This run uses the ASAP7 PDK with modified .lib files. The gates' delay, capacitance and power values were changed, so the results differ from those of the original ASAP7. The other PDK files (.lef, .gds, wire RC) are unchanged.

## src/rtl/pixel_config_pkg.sv

```systemverilog
// pixel_config_pkg: state encoding and shift-direction constants for the pixel config shift engine
package pixel_config_pkg;
  typedef enum logic [2:0] {IDLE, FETCH, SHIFT_LO, SHIFT_HI, LOAD, FIN} state_t;
  localparam bit SHIFT_MSB_FIRST = 1'b1;
  localparam bit SHIFT_LSB_FIRST = 1'b0;
endpackage

```

## src/rtl/pixel_config_bit_timer.sv

```systemverilog
// pixel_config_bit_timer: counts CLK_DIV cycles per S_CLK half-period, restarting whenever the FSM changes state
//   clk, rst : clock and synchronous active-high reset
//   clr      : restart the count (state change)
//   first    : first cycle of the current half-period
//   tick     : last cycle of the current half-period
module pixel_config_bit_timer #(
  parameter int CLK_DIV   = 2,
  parameter int DIV_WIDTH = 8
) (
  input  logic clk,
  input  logic rst,
  input  logic clr,
  output logic first,
  output logic tick
);
  logic [DIV_WIDTH-1:0] cnt_q, cnt_d;
  assign tick  = cnt_q == DIV_WIDTH'(CLK_DIV - 1);
  assign first = cnt_q == '0;
  always_comb cnt_d = (clr || tick) ? '0 : cnt_q + 1'b1;
  always_ff @(posedge clk) cnt_q <= rst ? '0 : cnt_d;
endmodule

```

## src/rtl/pixel_config_shift_engine.sv

```systemverilog
// pixel_config_shift_engine: pops config words from a FWFT FIFO, shifts them onto the pixel chain and captures readback
//   CLK_IN, RESET          : clock, synchronous active-high reset
//   START                  : rising edge launches one frame
//   DATA_IN, EMPTY, RD_FIFO: FIFO head word, empty flag, pop strobe
//   S_CLK, S_DATA, S_LOAD  : chain clock, data, latch pulse; S_DOUT chain readback
//   RB_DATA, RB_VALID      : last readback word and its update strobe
//   BUSY, DONE            : not idle, end-of-frame strobe; ERR_UNDERFLOW sticky mid-frame FIFO underflow
module pixel_config_shift_engine
  import pixel_config_pkg::*;
#(
  parameter int DATA_WIDTH      = 15,
  parameter bit SHIFT_DIRECTION = SHIFT_MSB_FIRST,
  parameter int CNT_WIDTH       = 4,
  parameter int WORDS_PER_FRAME = 8,
  parameter int WCNT_WIDTH      = 8,
  parameter int CLK_DIV         = 2,
  parameter int DIV_WIDTH       = 8
) (
  input  logic                  CLK_IN,
  input  logic                  RESET,
  input  logic                  START,
  input  logic [DATA_WIDTH-1:0] DATA_IN,
  input  logic                  EMPTY,
  output logic                  RD_FIFO,
  output logic                  S_CLK,
  output logic                  S_DATA,
  output logic                  S_LOAD,
  input  logic                  S_DOUT,
  output logic [DATA_WIDTH-1:0] RB_DATA,
  output logic                  RB_VALID,
  output logic                  BUSY,
  output logic                  DONE,
  output logic                  ERR_UNDERFLOW
);
  localparam bit MSB = SHIFT_DIRECTION == SHIFT_MSB_FIRST;
  state_t st_q, st_d;
  logic [DATA_WIDTH-1:0] sh_q, sh_d, rb_q, rb_d, rbd_q, rbd_d;
  logic [CNT_WIDTH-1:0] bit_q, bit_d;
  logic [WCNT_WIDTH-1:0] wrd_q, wrd_d;
  logic start_q, err_q, err_d, rbv_q, rbv_d, first, tick;
  pixel_config_bit_timer #(.CLK_DIV(CLK_DIV), .DIV_WIDTH(DIV_WIDTH)) u_timer (
    .clk(CLK_IN), .rst(RESET), .clr(st_d != st_q), .first(first), .tick(tick)
  );
  always_comb begin
    st_d  = st_q;
    sh_d  = sh_q;
    bit_d = bit_q;
    wrd_d = wrd_q;
    err_d = err_q;
    rbd_d = rbd_q;
    rbv_d = 1'b0;
    // readback is taken on the first cycle of S_CLK high; rb_d also feeds RB_DATA so CLK_DIV=1 keeps the last bit
    rb_d  = (st_q == SHIFT_HI && first) ?
            (MSB ? {rb_q[DATA_WIDTH-2:0], S_DOUT} : {S_DOUT, rb_q[DATA_WIDTH-1:1]}) : rb_q;
    case (st_q)
      IDLE: if (START && !start_q) begin
        st_d  = FETCH;
        wrd_d = '0;
        err_d = 1'b0;
      end
      FETCH: if (EMPTY) err_d = err_q | (wrd_q != '0);
      else begin
        sh_d  = DATA_IN;
        bit_d = '0;
        st_d  = SHIFT_LO;
      end
      SHIFT_LO: st_d = tick ? SHIFT_HI : SHIFT_LO;
      SHIFT_HI: if (tick) begin
        if (bit_q != CNT_WIDTH'(DATA_WIDTH - 1)) begin
          bit_d = bit_q + 1'b1;
          sh_d  = MSB ? sh_q << 1 : sh_q >> 1;
          st_d  = SHIFT_LO;
        end else begin
          rbd_d = rb_d;
          rbv_d = 1'b1;
          wrd_d = (wrd_q != WCNT_WIDTH'(WORDS_PER_FRAME - 1)) ? wrd_q + 1'b1 : wrd_q;
          st_d  = (wrd_q != WCNT_WIDTH'(WORDS_PER_FRAME - 1)) ? FETCH : LOAD;
        end
      end
      LOAD: st_d = tick ? FIN : LOAD;
      default: st_d = IDLE;
    endcase
  end
  always_ff @(posedge CLK_IN) begin
    if (RESET) begin
      st_q    <= IDLE;
      sh_q    <= '0;
      rb_q    <= '0;
      rbd_q   <= '0;
      bit_q   <= '0;
      wrd_q   <= '0;
      start_q <= 1'b0;
      err_q   <= 1'b0;
      rbv_q   <= 1'b0;
    end else begin
      st_q    <= st_d;
      sh_q    <= sh_d;
      rb_q    <= rb_d;
      rbd_q   <= rbd_d;
      bit_q   <= bit_d;
      wrd_q   <= wrd_d;
      start_q <= START;
      err_q   <= err_d;
      rbv_q   <= rbv_d;
    end
  end
  assign RD_FIFO       = st_q == FETCH && !EMPTY;
  assign S_CLK         = st_q == SHIFT_HI;
  assign S_DATA        = (st_q == SHIFT_LO || st_q == SHIFT_HI) && (MSB ? sh_q[DATA_WIDTH-1] : sh_q[0]);
  assign S_LOAD        = st_q == LOAD;
  assign RB_DATA       = rbd_q;
  assign RB_VALID      = rbv_q;
  assign BUSY          = st_q != IDLE;
  assign DONE          = st_q == FIN;
  assign ERR_UNDERFLOW = err_q;
endmodule
```

## config.mk

```make
export PLATFORM = asap7
export DESIGN_NAME = pixel_config_shift_engine
export DESIGN_NICKNAME = d
export VERILOG_FILES = /design/src/rtl/pixel_config_pkg.sv /design/src/rtl/pixel_config_bit_timer.sv /design/src/rtl/pixel_config_shift_engine.sv
export SDC_FILE = /design/constraint.sdc
export NUM_CORES = 1
export LEC_CHECK = 0
export BC_NLDM_LIB_FILES = /design/modified/asap7sc7p5t_AO_RVT_FF_nldm_211120.lib /design/modified/asap7sc7p5t_INVBUF_RVT_FF_nldm_220122.lib /design/modified/asap7sc7p5t_OA_RVT_FF_nldm_211120.lib /design/modified/asap7sc7p5t_SIMPLE_RVT_FF_nldm_211120.lib /design/modified/asap7sc7p5t_SEQ_RVT_FF_nldm_220123.lib
export BUFFER_PORTS_ARGS = -buffer_cell BUFx4_ASAP7_75t_R
export CORE_MARGIN = 1
export CORE_UTILIZATION = 60
export CORNER = BC
export CTS_CLUSTER_SIZE = 16
export DETAILED_ROUTE_END_ITERATION = 6
export GPL_TIMING_DRIVEN = 1
export PLACE_DENSITY = 0.91
export SYNTH_ARGS = -nofsm -noshare
export SYNTH_HDL_FRONTEND = slang
export SYNTH_HIERARCHICAL = 1
export SYNTH_MINIMUM_KEEP_SIZE = 0
export SYNTH_SLANG_ARGS = --single-unit
```

## constraint.sdc

```tcl
# times in ps, capacitances in fF
create_clock -name CLK_IN -period 615 [get_ports CLK_IN]
set_clock_uncertainty 20 [all_clocks]
set_input_delay 30.75 -clock CLK_IN [delete_from_list [all_inputs] [get_ports CLK_IN]]
set_output_delay 30.75 -clock CLK_IN [all_outputs]
set_load 5 [all_outputs]
```

## asap7_excerpts/config.mk

```make
# From asap7/config.mk (excerpt)
# The design's config.mk overrides what is set with ?=.
export DONT_USE_CELLS          = *x1p*_ASAP7* *xp*_ASAP7*
export DONT_USE_CELLS          += SDF* ICG*
export IO_PLACER_H             ?= M4
export IO_PLACER_V             ?= M5
export MIN_ROUTING_LAYER       ?= M2
export MIN_CLK_ROUTING_LAYER   ?= M4
export MAX_ROUTING_LAYER       ?= M7
```

## asap7_excerpts/tech.lef

```lef
# From asap7/lef/asap7_tech_1x_201209.lef (excerpt)
LAYER M1
  TYPE ROUTING ;
  DIRECTION VERTICAL ;
  PITCH 0.036 ;
  WIDTH 0.018 ;
END M1
LAYER M2
  TYPE ROUTING ;
  DIRECTION HORIZONTAL ;
  WIDTH 0.018 ;
  PITCH 0.045 0.036 ;
END M2
LAYER M3
  TYPE ROUTING ;
  DIRECTION VERTICAL ;
  PITCH 0.036 ;
  WIDTH 0.018 ;
END M3
LAYER M4
  TYPE ROUTING ;
  DIRECTION HORIZONTAL ;
  PITCH 0.048 ;
  WIDTH 0.024 ;
END M4
LAYER M5
  TYPE ROUTING ;
  DIRECTION VERTICAL ;
  PITCH 0.048 ;
  WIDTH 0.024 ;
END M5
LAYER M6
  TYPE ROUTING ;
  DIRECTION HORIZONTAL ;
  PITCH 0.064 ;
  WIDTH 0.032 ;
END M6
LAYER M7
  TYPE ROUTING ;
  DIRECTION VERTICAL ;
  PITCH 0.064 ;
  WIDTH 0.032 ;
  TYPE ROUTING ;
  DIRECTION VERTICAL ;
END M7
# From asap7/lef/asap7sc7p5t_28_R_1x_220121a.lef (excerpt)
SITE asap7sc7p5t
  CLASS CORE ;
  SIZE 0.054 BY 0.270 ;
END asap7sc7p5t
```

## asap7_excerpts/setRC.tcl

```tcl
# From asap7/setRC.tcl (excerpt)
# kohm/um and fF/um, for estimates until the routed wires are extracted.
set_layer_rc -layer M2 -resistance 4.62311E-02 -capacitance 1.84542E-01
set_layer_rc -layer M3 -resistance 3.63251E-02 -capacitance 1.53955E-01
set_layer_rc -layer M4 -resistance 2.03083E-02 -capacitance 1.89434E-01
set_layer_rc -layer M5 -resistance 1.93005E-02 -capacitance 1.71593E-01
set_layer_rc -layer M6 -resistance 1.18619E-02 -capacitance 1.76146E-01
set_layer_rc -layer M7 -resistance 1.25311E-02 -capacitance 1.47030E-01
set_wire_rc -signal -resistance 3.23151E-02 -capacitance 1.73323E-01
set_wire_rc -clock -resistance 5.13971E-02 -capacitance 1.44549E-01
```

## asap7_excerpts/modified/cells.lib

```liberty
/* Modified .lib (not the original ASAP7 values) */
/* Excerpt of the modified library that the flow read. It holds, for a selection of cell families,
   the type with the most instances after synthesis. It also covers part of the worst setup path
   after layout. Some of that path's arcs have their delay table, with only the index points near
   the path's slews and loads. Where several tables fit an arc's edges, the slowest sets its delay;
   tables that set no delay on this path are left out. Further tables are examples, with their first
   few index points only. All files have the units and conditions of the first. Everything else is
   left out. */
/* /design/modified/asap7sc7p5t_AO_RVT_FF_nldm_211120.lib (modified) */
library (asap7sc7p5t_AO_RVT_FF_nldm_211120) {
  delay_model : table_lookup;
  capacitive_load_unit (1,ff);
  leakage_power_unit : "1pW";
  time_unit : "1ps";
  voltage_unit : "1V";
  nom_voltage : 0.77;
  lu_table_template (delay_template_7x7_x1) {
    variable_1 : input_net_transition;
    variable_2 : total_output_net_capacitance;
  }
  power_lut_template (power_template_7x7_x1) {
    variable_1 : input_transition_time;
    variable_2 : total_output_net_capacitance;
  }
  cell (AO21x1_ASAP7_75t_R) {
    area : 0.08748;
    leakage_power () {
      value : 59.871;
    }
    pin (Y) {
      direction : output;
      function : "(A1 * A2) + (B)";
      timing () {
        related_pin : "B";
        timing_sense : positive_unate;
        timing_type : combinational;
        when : "(!A1 * A2)";
        cell_rise (delay_template_7x7_x1) {
          index_1 ("10, 20, 40, 80");
          index_2 ("0.72, 1.44");
          values ( \
            "10.2937, 12.1264", \
            "12.1394, 14.01", \
            "14.6116, 16.4904", \
            "17.685, 19.6412" \
          );
        }
      }
      internal_power () {
        related_pin : "B";
        when : "(!A1 * !A2)";
        rise_power (power_template_7x7_x1) {
          index_1 ("5, 10");
          index_2 ("0.72, 1.44, 2.88");
          values ( \
            "0.163178, 0.170854, 0.177512", \
            "0.155342, 0.161659, 0.16855" \
          );
        }
      }
    }
    pin (A1) {
      direction : input;
      capacitance : 0.886611;
      rise_capacitance : 0.886611;
      fall_capacitance : 0.874584;
    }
    pin (A2) {
      direction : input;
      capacitance : 0.906867;
      rise_capacitance : 0.906867;
      fall_capacitance : 0.906621;
    }
    pin (B) {
      direction : input;
      capacitance : 0.907282;
      rise_capacitance : 0.89635;
      fall_capacitance : 0.907282;
    }
  }
}
/* /design/modified/asap7sc7p5t_INVBUF_RVT_FF_nldm_220122.lib (modified) */
library (asap7sc7p5t_INVBUF_RVT_FF_nldm_211120) {
  lu_table_template (delay_template_7x7_x1) {
    variable_1 : input_net_transition;
    variable_2 : total_output_net_capacitance;
  }
  cell (BUFx2_ASAP7_75t_R) {
    area : 0.0729;
    leakage_power () {
      value : 99.1556;
    }
    pin (Y) {
      direction : output;
      function : "A";
      timing () {
        related_pin : "A";
        timing_sense : positive_unate;
        timing_type : combinational;
        cell_rise (delay_template_7x7_x1) {
          index_1 ("5, 10");
          index_2 ("1.44, 2.88, 5.76");
          values ( \
            "11.4214, 13.4798, 17.1297", \
            "12.7938, 14.8469, 18.4991" \
          );
        }
      }
    }
    pin (A) {
      direction : input;
      capacitance : 0.605894;
      rise_capacitance : 0.605894;
      fall_capacitance : 0.605541;
    }
  }
  cell (INVx1_ASAP7_75t_R) {
    area : 0.04374;
    leakage_power () {
      value : 21.8529;
    }
    pin (Y) {
      direction : output;
      function : "!A";
      timing () {
        related_pin : "A";
        timing_sense : negative_unate;
        timing_type : combinational;
        cell_rise (delay_template_7x7_x1) {
          index_1 ("5, 10");
          index_2 ("0.72, 1.44, 2.88");
          values ( \
            "3.60364, 4.97388, 7.65702", \
            "4.62915, 6.14069, 8.81174" \
          );
        }
      }
    }
    pin (A) {
      direction : input;
      capacitance : 0.820459;
      rise_capacitance : 0.820414;
      fall_capacitance : 0.820459;
    }
  }
}
/* /design/modified/asap7sc7p5t_OA_RVT_FF_nldm_211120.lib (modified) */
library (asap7sc7p5t_OA_RVT_FF_nldm_211120) {
  lu_table_template (delay_template_7x7_x1) {
    variable_1 : input_net_transition;
    variable_2 : total_output_net_capacitance;
  }
  cell (OAI22x1_ASAP7_75t_R) {
    area : 0.1458;
    leakage_power () {
      value : 81.653;
    }
    pin (Y) {
      direction : output;
      function : "(!A1 * !A2) + (!B1 * !B2)";
      timing () {
        related_pin : "B1";
        timing_sense : negative_unate;
        timing_type : combinational;
        when : "(A1 * A2 * !B2)";
        cell_rise (delay_template_7x7_x1) {
          index_1 ("80, 160");
          index_2 ("0.72, 1.44");
          values ( \
            "12.4574, 14.4064", \
            "16.773, 19.1792" \
          );
        }
      }
    }
    pin (A1) {
      direction : input;
      capacitance : 1.79646;
      rise_capacitance : 1.77194;
      fall_capacitance : 1.79646;
    }
    pin (A2) {
      direction : input;
      capacitance : 2.00279;
      rise_capacitance : 2.00279;
      fall_capacitance : 2.00135;
    }
    pin (B1) {
      direction : input;
      capacitance : 1.65658;
      rise_capacitance : 1.65451;
      fall_capacitance : 1.65658;
    }
    pin (B2) {
      direction : input;
      capacitance : 1.87389;
      rise_capacitance : 1.87389;
      fall_capacitance : 1.84922;
    }
  }
}
/* /design/modified/asap7sc7p5t_SIMPLE_RVT_FF_nldm_211120.lib (modified) */
library (asap7sc7p5t_SIMPLE_RVT_FF_nldm_250407) {
  lu_table_template (delay_template_7x7) {
    variable_1 : input_net_transition;
    variable_2 : total_output_net_capacitance;
  }
  power_lut_template (power_template_7x7) {
    variable_1 : input_transition_time;
    variable_2 : total_output_net_capacitance;
  }
  cell (AND2x2_ASAP7_75t_R) {
    area : 0.08748;
    cell_leakage_power : 79.5089;
    leakage_power () {
      value : 79.5089;
    }
    pin (Y) {
      direction : output;
      function : "(A * B)";
      timing () {
        related_pin : "B";
        timing_sense : positive_unate;
        timing_type : combinational;
        cell_rise (delay_template_7x7) {
          index_1 ("5, 10, 20, 40");
          index_2 ("1.44, 2.88");
          values ( \
            "11.2055, 13.1393", \
            "12.3257, 14.2511", \
            "14.379, 16.3034", \
            "17.094, 19.0573" \
          );
        }
      }
      internal_power () {
        related_pin : "B";
        rise_power (power_template_7x7) {
          index_1 ("5, 10, 20");
          index_2 ("1.44, 2.88");
          values ( \
            "0.848887, 0.877234", \
            "0.836051, 0.860829", \
            "0.819897, 0.835223" \
          );
        }
      }
    }
    pin (A) {
      direction : input;
      capacitance : 0.627735;
      rise_capacitance : 0.627735;
      fall_capacitance : 0.615202;
    }
    pin (B) {
      direction : input;
      capacitance : 0.640482;
      rise_capacitance : 0.639514;
      fall_capacitance : 0.640482;
    }
  }
  cell (NAND2x1_ASAP7_75t_R) {
    area : 0.08748;
    cell_leakage_power : 65.7205;
    leakage_power () {
      value : 65.7205;
    }
    pin (Y) {
      direction : output;
      function : "(!A) + (!B)";
      timing () {
        related_pin : "A";
        timing_sense : negative_unate;
        timing_type : combinational;
        cell_rise (delay_template_7x7) {
          index_1 ("5, 10");
          index_2 ("0.72, 1.44, 2.88");
          values ( \
            "5.19581, 6.53732, 9.14503", \
            "6.29397, 7.64349, 10.269" \
          );
        }
      }
    }
    pin (A) {
      direction : input;
      capacitance : 1.42425;
      rise_capacitance : 1.42425;
      fall_capacitance : 1.37981;
    }
    pin (B) {
      direction : input;
      capacitance : 1.42633;
      rise_capacitance : 1.4242;
      fall_capacitance : 1.42633;
    }
  }
  cell (NOR2x1_ASAP7_75t_R) {
    area : 0.08748;
    cell_leakage_power : 42.6618;
    leakage_power () {
      value : 42.6618;
    }
    pin (Y) {
      direction : output;
      function : "(!A * !B)";
    }
    pin (A) {
      direction : input;
      capacitance : 1.56879;
      rise_capacitance : 1.51596;
      fall_capacitance : 1.56879;
    }
    pin (B) {
      direction : input;
      capacitance : 1.59003;
      rise_capacitance : 1.59003;
      fall_capacitance : 1.58721;
    }
  }
  cell (NOR2x2_ASAP7_75t_R) {
    area : 0.1458;
    pin (Y) {
      direction : output;
      function : "(!A * !B)";
      timing () {
        related_pin : "B";
        timing_sense : negative_unate;
        timing_type : combinational;
        cell_fall (delay_template_7x7) {
          index_1 ("40, 80");
          index_2 ("1.44, 2.88, 5.76");
          values ( \
            "8.88505, 11.5736, 15.905", \
            "11.3147, 14.8465, 20.5582" \
          );
        }
      }
    }
    pin (A) {
      direction : input;
      capacitance : 3.03597;
      rise_capacitance : 2.93584;
      fall_capacitance : 3.03597;
    }
    pin (B) {
      direction : input;
      capacitance : 3.20628;
      rise_capacitance : 3.20628;
      fall_capacitance : 3.2002;
    }
  }
  cell (OR3x1_ASAP7_75t_R) {
    area : 0.08748;
    cell_leakage_power : 60.4296;
    leakage_power () {
      value : 60.4296;
    }
    pin (Y) {
      direction : output;
      function : "(A) + (B) + (C)";
      timing () {
        related_pin : "C";
        timing_sense : positive_unate;
        timing_type : combinational;
        cell_fall (delay_template_7x7) {
          index_1 ("20, 40");
          index_2 ("23.04, 46.08");
          values ( \
            "81.5525, 137.977", \
            "84.6642, 141.083" \
          );
        }
      }
    }
    pin (A) {
      direction : input;
      capacitance : 0.960932;
      rise_capacitance : 0.960932;
      fall_capacitance : 0.959126;
    }
    pin (B) {
      direction : input;
      capacitance : 0.901385;
      rise_capacitance : 0.884146;
      fall_capacitance : 0.901385;
    }
    pin (C) {
      direction : input;
      capacitance : 0.950014;
      rise_capacitance : 0.93075;
      fall_capacitance : 0.950014;
    }
  }
  cell (XNOR2x2_ASAP7_75t_R) {
    area : 0.16038;
    cell_leakage_power : 157.452;
    leakage_power () {
      value : 157.452;
    }
    pin (Y) {
      direction : output;
      function : "(A * B) + (!A * !B)";
      timing () {
        related_pin : "A";
        timing_sense : non_unate;
        timing_type : combinational;
        cell_rise (delay_template_7x7) {
          index_1 ("5, 10, 20");
          index_2 ("1.44, 2.88, 5.76");
          values ( \
            "21.15, 23.4628, 27.615", \
            "22.3285, 24.6468, 28.7948", \
            "24.3912, 26.7065, 30.8652" \
          );
        }
      }
    }
    pin (A) {
      direction : input;
      capacitance : 1.20129;
      rise_capacitance : 1.19417;
      fall_capacitance : 1.20129;
    }
    pin (B) {
      direction : input;
      capacitance : 1.12592;
      rise_capacitance : 1.12592;
      fall_capacitance : 1.01922;
    }
  }
}
/* /design/modified/asap7sc7p5t_SEQ_RVT_FF_nldm_220123.lib (modified) */
library (asap7sc7p5t_SEQ_RVT_FF_nldm_220123) {
  lu_table_template (delay_template_7x7) {
    variable_1 : input_net_transition;
    variable_2 : total_output_net_capacitance;
  }
  power_lut_template (passive_power_template_7x1) {
    variable_1 : input_transition_time;
  }
  cell (DFFHQNx1_ASAP7_75t_R) {
    area : 0.2916;
    leakage_power () {
      value : 110.01;
    }
    pin (QN) {
      direction : output;
      function : "IQN";
      timing () {
        related_pin : "CLK";
        timing_sense : non_unate;
        timing_type : rising_edge;
        cell_rise (delay_template_7x7) {
          index_1 ("10, 20, 40, 80");
          index_2 ("5.76, 11.52");
          values ( \
            "52.6772, 68.4889", \
            "55.2309, 71.0283", \
            "58.9027, 74.7", \
            "63.6807, 79.4678" \
          );
        }
      }
    }
    pin (CLK) {
      direction : input;
      capacitance : 0.50635;
      rise_capacitance : 0.501926;
      fall_capacitance : 0.50635;
      internal_power () {
        when : "(!D * !QN)";
        fall_power (passive_power_template_7x1) {
          index_1 ("5, 10");
          values ( \
            "0.897824, 0.890577" \
          );
        }
      }
    }
    pin (D) {
      direction : input;
      capacitance : 0.602709;
      rise_capacitance : 0.602709;
      fall_capacitance : 0.600678;
    }
    ff (IQN,IQNN) {
      clocked_on : "CLK";
      next_state : "!D";
    }
  }
}
```

(results with the modified .lib)
# ---- Word-level counts from Yosys, hierarchy flattened
# Cells that the tools add are included.
dict set report word_totals {
  regBits 71
  in_bits 20
  output_inout_bits 23
}
dict set report op_classes {
  addsub 3
  eq_ne 16
  mux 26
  bitwise_logic 4
  n_reduce_logical 21
}
# cell count
set op_table {}
lappend op_table {{$mux W15} 4}
lappend op_table {{$mux W8} 4}
lappend op_table {{$pmux W15 S2} 1}
lappend op_table {{$add A8 B1 Y8 const B} 2}
lappend op_table {{$pmux W8 S2} 1}
lappend op_table {{$mux W3} 5}
lappend op_table {{$pmux W3 S5} 1}
lappend op_table {{$mux W4} 3}
lappend op_table {{$eq A8 B1 Y1 const B} 1}
lappend op_table {{$logic_not A8 Y1} 1}
lappend op_table {{$ne A2 B2 Y1 const B} 4}
lappend op_table {{$ne A8 B3 Y1 const B} 1}
lappend op_table {{$pmux W4 S2} 1}
lappend op_table {{$reduce_bool A8 Y1} 1}
lappend op_table {{$eq A3 B2 Y1 const B} 2}
lappend op_table {{$eq A3 B3 Y1 const B} 2}
lappend op_table {{$ne A2 B1 Y1 const B} 3}
lappend op_table {{$reduce_and A3 Y1} 2}
lappend op_table {{$reduce_bool A2 Y1} 3}
lappend op_table {{$mux W1} 5}
lappend op_table {{$reduce_and A5 Y1} 1}
lappend op_table {{$add A4 B1 Y4 const B} 1}
lappend op_table {{$logic_and A1 B1 Y1} 4}
lappend op_table {{$ne A4 B4 Y1 const B} 1}
lappend op_table {{12 further kinds} 16}

# ---- Depth between registers and ports, before layout
dict set report logic_depth {
  ltp_word 8
  mapped_depth 13
}

# ---- By module
# The synthesis kept the hierarchy.
# mod instances cells_each area_per_inst_um2 seq_area_each_um2
set modules_own_cells {}
lappend modules_own_cells {pixel_config_shift_engine 1 331 44.294 18.371}
lappend modules_own_cells {pixel_config_bit_timer 1 43 6.153 2.333}

# ---- Worst setup path before layout
# Ideal clock, no wire load.
dict set report synth_path {
  path_kind {flip-flop to flip-flop}
  from {reg u_timer.cnt_q[5]}
  to {reg sh_q[14]}
  setup_ps 14.6
  arrival_time_ps 257.2
  required_time_ps 580.4
  path_slack_ps 323.2
  stages_incl_launch_ff 13
  n_path_buf 4
  synth_period_minus_slack_ps 291.8
  cell_sequence {DFFHQNx1 -> BUFx2 -> AND4x1 -> AND5x1 -> BUFx3 -> NOR2x2 -> OR4x2 -> OR3x1 -> BUFx5 -> BUFx12f -> OAI22x1 -> AO21x1 -> AND2x4}
}
dict set report synth_via {
  elab_chain_cells 3
}
# element line_no
set synth_lines {}
lappend synth_lines {{from (decl)} pixel_config_bit_timer.sv:16} ;# logic [DIV_WIDTH-1:0] cnt_q, cnt_d;
lappend synth_lines {{from (signal assigned)} pixel_config_bit_timer.sv:20} ;# always_ff @(posedge clk) cnt_q <= rst ? '0 : cnt_d;
lappend synth_lines {{$eq A8 B1 Y1} pixel_config_bit_timer.sv:17} ;# assign tick = cnt_q == DIV_WIDTH'(CLK_DIV - 1);
lappend synth_lines {{net tick} pixel_config_shift_engine.sv:40} ;# logic start_q, err_q, err_d, rbv_q, rbv_d, first, tick;
lappend synth_lines {{$ne A2 B1 Y1 (no line)} n/a}
lappend synth_lines {{$reduce_and A4 Y1 (no line)} n/a}
lappend synth_lines {{to (signal assigned)} pixel_config_shift_engine.sv:87} ;# sh_q <= '0;
lappend synth_lines {{to (signal assigned)} pixel_config_shift_engine.sv:97} ;# sh_q <= sh_d;
lappend synth_lines {{to (decl)} pixel_config_shift_engine.sv:37} ;# logic [DATA_WIDTH-1:0] sh_q, sh_d, rb_q, rb_d, rbd_q, rbd_d;
# The timed path passes the listed nets, and every way through them passes these cells.
# A chain may end at the register's enable or synchronous reset.

# ---- Final worst setup path
dict set report layout_path {
  from {reg u_timer.cnt_q[1]}
  to {reg sh_q[11]}
}
# Same word-level chain as after synthesis.

# ---- Use of the excerpt's cells after synthesis
# cell count total_area_um2
set synth_cell_usage {}
lappend synth_cell_usage {DFFHQNx1 71 20.704}
lappend synth_cell_usage {AND2x2 40 3.499}
lappend synth_cell_usage {AO21x1 35 3.062}
lappend synth_cell_usage {INVx1 35 1.531}
lappend synth_cell_usage {NOR2x1 31 2.712}
lappend synth_cell_usage {OAI22x1 14 2.041}
lappend synth_cell_usage {BUFx2 14 1.021}
lappend synth_cell_usage {NAND2x1 9 0.787}
lappend synth_cell_usage {OR3x1 8 0.700}
lappend synth_cell_usage {XNOR2x2 7 1.123}
lappend synth_cell_usage {NOR2x2 1 0.146}
lappend synth_cell_usage {{types not in the excerpt (26)} 109 13.122}
lappend synth_cell_usage {{all cells} 374 50.447}

# ---- Cell delays on the worst setup path of the routed design
# With extracted wires. A load is pins plus wire; the timer also models wire resistance, so a delay can differ from the table's value at that load.
dict set report layout_launch {
  path_kind {flip-flop to flip-flop}
  launch_clk_at_ps 42.8
}
# cell arc edges input_wire_delay_ps in_slew_ps load_cap_fF arc_delay_ps out_arrival_ps
set layout_arcs {}
lappend layout_arcs {DFFHQNx1 {CLK -> QN} {rise -> rise} 0.0 25.8 6.58 58.2 101.0}
lappend layout_arcs {AND4x1 {D -> Y} {rise -> rise} 0.7 47.4 3.35 26.3 128.0}
lappend layout_arcs {AND5x1 {E -> Y} {rise -> rise} 0.3 20.6 7.73 38.5 166.8}
lappend layout_arcs {NOR2x2 {B -> Y} {rise -> fall} 0.5 42.0 4.15 13.5 180.8}
lappend layout_arcs {OR4x2 {C -> Y} {fall -> fall} 0.3 22.4 7.08 47.0 228.1}
lappend layout_arcs {OR3x1 {C -> Y} {fall -> fall} 0.6 29.6 27.08 90.1 318.8}
lappend layout_arcs {OAI22x1 {B1 -> Y} {fall -> rise} 3.2 155.9 1.37 18.7 340.6}
lappend layout_arcs {AO21x1 {B -> Y} {rise -> rise} 0.2 23.6 1.09 13.5 354.3}
lappend layout_arcs {AND2x2 {B -> Y} {rise -> rise} 0.1 10.0 0.70 11.3 365.8}
dict set report layout_path_end {
  arrival_time_ps 365.9
  required_time_ps 630.4
  path_slack_ps 264.5
}

(results with the modified .lib)
==> PnR_summary.wiki <==
{| class="wikitable"
! Metric !! Value
|-
| Most instantiated flip-flop cell in the synthesis netlist || DFFHQNx1_ASAP7_75t_R
|-
| Top cells by count, synth || DFFHQNx1_ASAP7_75t_R (71), AND2x2_ASAP7_75t_R (40), AO21x1_ASAP7_75t_R (35), INVx1_ASAP7_75t_R (35), NOR2x1_ASAP7_75t_R (31)
|-
| Synth-to-layout area growth || 14.05%
|-
| Distinct cell type count after synthesis || 37
|-
| Vias per cell || 6.702
|-
| Cell taking the most area after synthesis || DFFHQNx1_ASAP7_75t_R
|-
| Weighted congestion at the end of routability-driven global placement || 0.5359
|-
| Final cell utilization of the core || 0.7075
|-
| Required time worst endpoint || 630 ps
|-
| Root buffer cell || BUFx2_ASAP7_75t_R
|-
| Slew of the pin with the lowest slew margin || 182.9 ps
|-
| Gate Count Post-Synth || 374
|-
| Remaining global-route overflow || 0
|-
| Start point of the critical path || u_timer/cnt_q[1]$_SDFF_PP0_
|-
| Number of nets in the synthesized netlist || 394
|-
| Crit path DAT || 366 ps
|-
| Crit path largest cell delay || 90 ps
|-
| Final hold slack || 2.326 ps
|-
| Worst setup slack before clock tree synthesis || 266.2 ps
|-
| Average routed wire per standard cell || 1.638 um
|-
| Largest buffer count on any clock path || 2
|-
| Largest net degree at the start of global routing || 37
|-
| Number of optimization iterations in the first detailed-route pass || 4
|-
| Fin Setup TNS || 0 ps
|-
| Share of async-settable or async-resettable flops after synthesis || 0
|-
| Overall power || 396.9 uW
|-
| Initial cell density of the core || 0.6204
|-
| Category of cells accounting for the largest share of critical-path delay || simple AND/OR/NAND/NOR gates
|-
| Clock insertion delay at the later pin of the skew report || 43 ps
|-
| Global-route wire length before repair || 1401 um
|-
| Fraction of post-synthesis cell area in the top cell type by area || 0.4104
|-
| Slowest cell on the critical path || OR3x1_ASAP7_75t_R
|-
| Clock buffers created by TritonCTS || 9
|-
| Total DRC errors in the routed layout || 0
|-
| M4 layer wire length in the routed design || 72 um
|-
| Cell with the most instances after synthesis || DFFHQNx1_ASAP7_75t_R
|-
| Mapped Avg Cell Area || 0.1349 sq um
|-
| Number of global-route vias before repair || 3222
|-
| Number of nets in the layout || 452
|-
| Worst Path Buf+Inv || 0
|-
| Combined area of the multi-input logic cells || 24.92 sq um
|-
| Final critical delay including setup and external delays || 350.5 ps
|-
| Die ar. || 124.7 sq um
|-
| Max cap viols || 0
|-
| Number of fill cells || 376
|-
| Routed length on M3 || 412 um
|-
| Cells along the critical path || AND4x1 > AND5x1 > NOR2x2 > OR4x2 > OR3x1 > OAI22x1 > AO21x1 > AND2x2
|-
| Total number of H-tree levels || 3
|-
| Max IR drop VDD || 2007 uV
|-
| Share of synthesized area occupied by flip-flops and latches || 0.4104
|-
| Worst relative slew slack || 0.4283
|-
| RSZ-0062 raised after global routing || false
|-
| Ports placed on the boundary || 43
|-
| Placeable core region || 81.31 sq um
|-
| Result of the run || finished clean
|-
| M2 wire length || 305 um
|-
| Warnings, synthesis || 33
|-
| Worst R2R End || sh_q[11]$_SDFFE_PP0P_
|-
| Setup slack of the critical path after layout || 264.5 ps
|-
| Portion of the clock cycle consumed by the worst path in the final layout || 0.5699
|-
| Chip Height || 11.17 um
|-
| Maximum frequency from static timing analysis || 2.853 GHz
|-
| Kind of launch point of the worst setup path || register
|-
| Hold Path Stages || 4
|-
| Overall track demand over capacity in global routing || 0.08588
|-
| Clock transition at the register clock pins on the worst setup and hold paths after CTS || 27 ps
|-
| Drt first-iter violations || 54
|-
| Resize count post-CTS || 0
|-
| Maximum fanout count along the critical path || 15
|-
| Total inserted antenna cells || 0
|-
| Reg2Reg Depth || 8
|-
| Count of final max-slew check failures || 0
|-
| Combined flip-flop and latch cell area || 20.70 sq um
|-
| Sinks on Clock Net || 71
|-
| Origin of the worst min-delay path || EMPTY
|-
| Detailed Route WL || 824 um
|-
| Overall via count from detail_route || 3371
|-
| Synth top area cells || DFFHQNx1_ASAP7_75t_R (41%), AND2x2_ASAP7_75t_R (6.9%), AO21x1_ASAP7_75t_R (6.1%)
|-
| Crit Reg-Reg Startpoint || u_timer/cnt_q[1]$_SDFF_PP0_
|-
| Post-synthesis sequential element count || 71
|-
| Detailed Place HPWL || 542.5 um
|-
| Number of placement rows || 33
|-
| WS Path Type || register to register
|-
| Antenna Violating Nets Remaining || 0
|-
| Ratio of total power to cell area || 6899 nW/um^2
|-
| Clock tree from TritonCTS || built
|-
| Count of buffers from port buffering || 42
|-
| Combined area of all synthesized cells || 50.45 sq um
|-
| Setup-violating endpoint count in the final report || 0
|-
| Leakage power figure || 30.63 nW
|-
| Hold worst-path end || ERR_UNDERFLOW$_SDFFE_PP0P_
|-
| Worst hold path type || input pin to register
|-
| Fraction of layout instances using a drive strength above 1 || 0.3753
|-
| Horiz. Die Dim || 11.17 um
|-
| Critical path endpoint category || register
|-
| Total count of hold-check failures in the final report || 0
|-
| Slack of the worst reg-to-reg path || 265 ps
|}
[registers in the layout, summed over array words and instances (netlist names)]
register       flops
ERR_UNDERFLOW      1
start_q            1
rb_q              15
bit_q              4
sh_q              15
st_q               3
RB_DATA           15
RB_VALID           1
u_timer/cnt_q      8
wrd_q              8
[where the power goes]
part / internal (mW) / switching (mW)
combinational: 0.0308 / 0.0310
sequential: 0.220 / 0.00679
clock: 0.0373 / 0.0713
total: 0.288 / 0.109
[layer usage]
metal | track usage | share of wire | up-vias
M1 | - | - | 1372
M2 | 0.1880 | 0.37 | 1769
M3 | 0.1706 | 0.50 | 185
M4 | 0.02955 | 0.087 | 45
M5 | 0.03136 | 0.040 | 0
M6 | 0 | 0 | 0
M7 | 0 | 0 | -
[cell type report]
class | count | area share
clock buffer | 9 | 0.01140
clock inverter | 7 | 0.01039
inverter | 37 | 0.02864
multi-input combinational | 236 | 0.4331
sequential | 71 | 0.3599
tap | 66 | 0.03345
timing repair buffer | 77 | 0.1232
[per-stage QoR]
step	area, sq um	std cells
2_1_floorplan	50.45	374
3_3_place_gp	53.48	452
3_5_place_dp	53.80	453
4_1_cts	57.46	502
5_1_grt	57.53	503
6_report	57.53	503
[repair_timing]
action,CTS,global route
setup buffers,0,0
hold endpoints to repair,19,1
hold buffers,33,1
[how the worst max path moves through the flow]
stage	endpoint	slack, ps	depth (start not counted)
6_report	sh_q[11]$_SDFFE_PP0P_	265	8
5_1_grt	sh_q[11]$_SDFFE_PP0P_	254	8
4_1_cts	sh_q[4]$_SDFFE_PP0P_	267	8
3_5_place_dp	sh_q[4]$_SDFFE_PP0P_	266	8
3_3_place_gp	sh_q[14]$_SDFFE_PP0P_	268	8
2_1_floorplan	sh_q[14]$_SDFFE_PP0P_	323	12
[worst reg2reg max path, stage by stage, from the launching register on]
cell	delay (ps)
DFFHQNx1_ASAP7_75t_R	58
AND4x1_ASAP7_75t_R	27
AND5x1_ASAP7_75t_R	39
NOR2x2_ASAP7_75t_R	14
OR4x2_ASAP7_75t_R	47
OR3x1_ASAP7_75t_R	91
OAI22x1_ASAP7_75t_R	22
AO21x1_ASAP7_75t_R	14
AND2x2_ASAP7_75t_R	11
[cells in the final DEF (no fill, tap or decap), drive strengths merged, types with 3 or more instances in the layout]
cell type / count
OA21: 3
BUF: 86
OR4: 4
AOI21: 5
OAI21: 6
XNOR2: 7
AND3: 28
AND4: 5
AOI211: 15
OR3: 11
OA211: 6
AO21: 35
NAND2: 9
NOR2: 32
OR2: 3
OAI22: 14
INV: 44
DFFHQN: 71
AND2: 41
AND5: 4
[cells by family after synthesis]
family,synth area share
flip-flops,0.4104
XOR/XNOR,0.02861
AO/OA/AOI/OAI,0.2061
AND/OR/NAND/NOR,0.2592
buffers and inverters,0.09566
No activity file was read; power rests on OpenSTA's default activity.
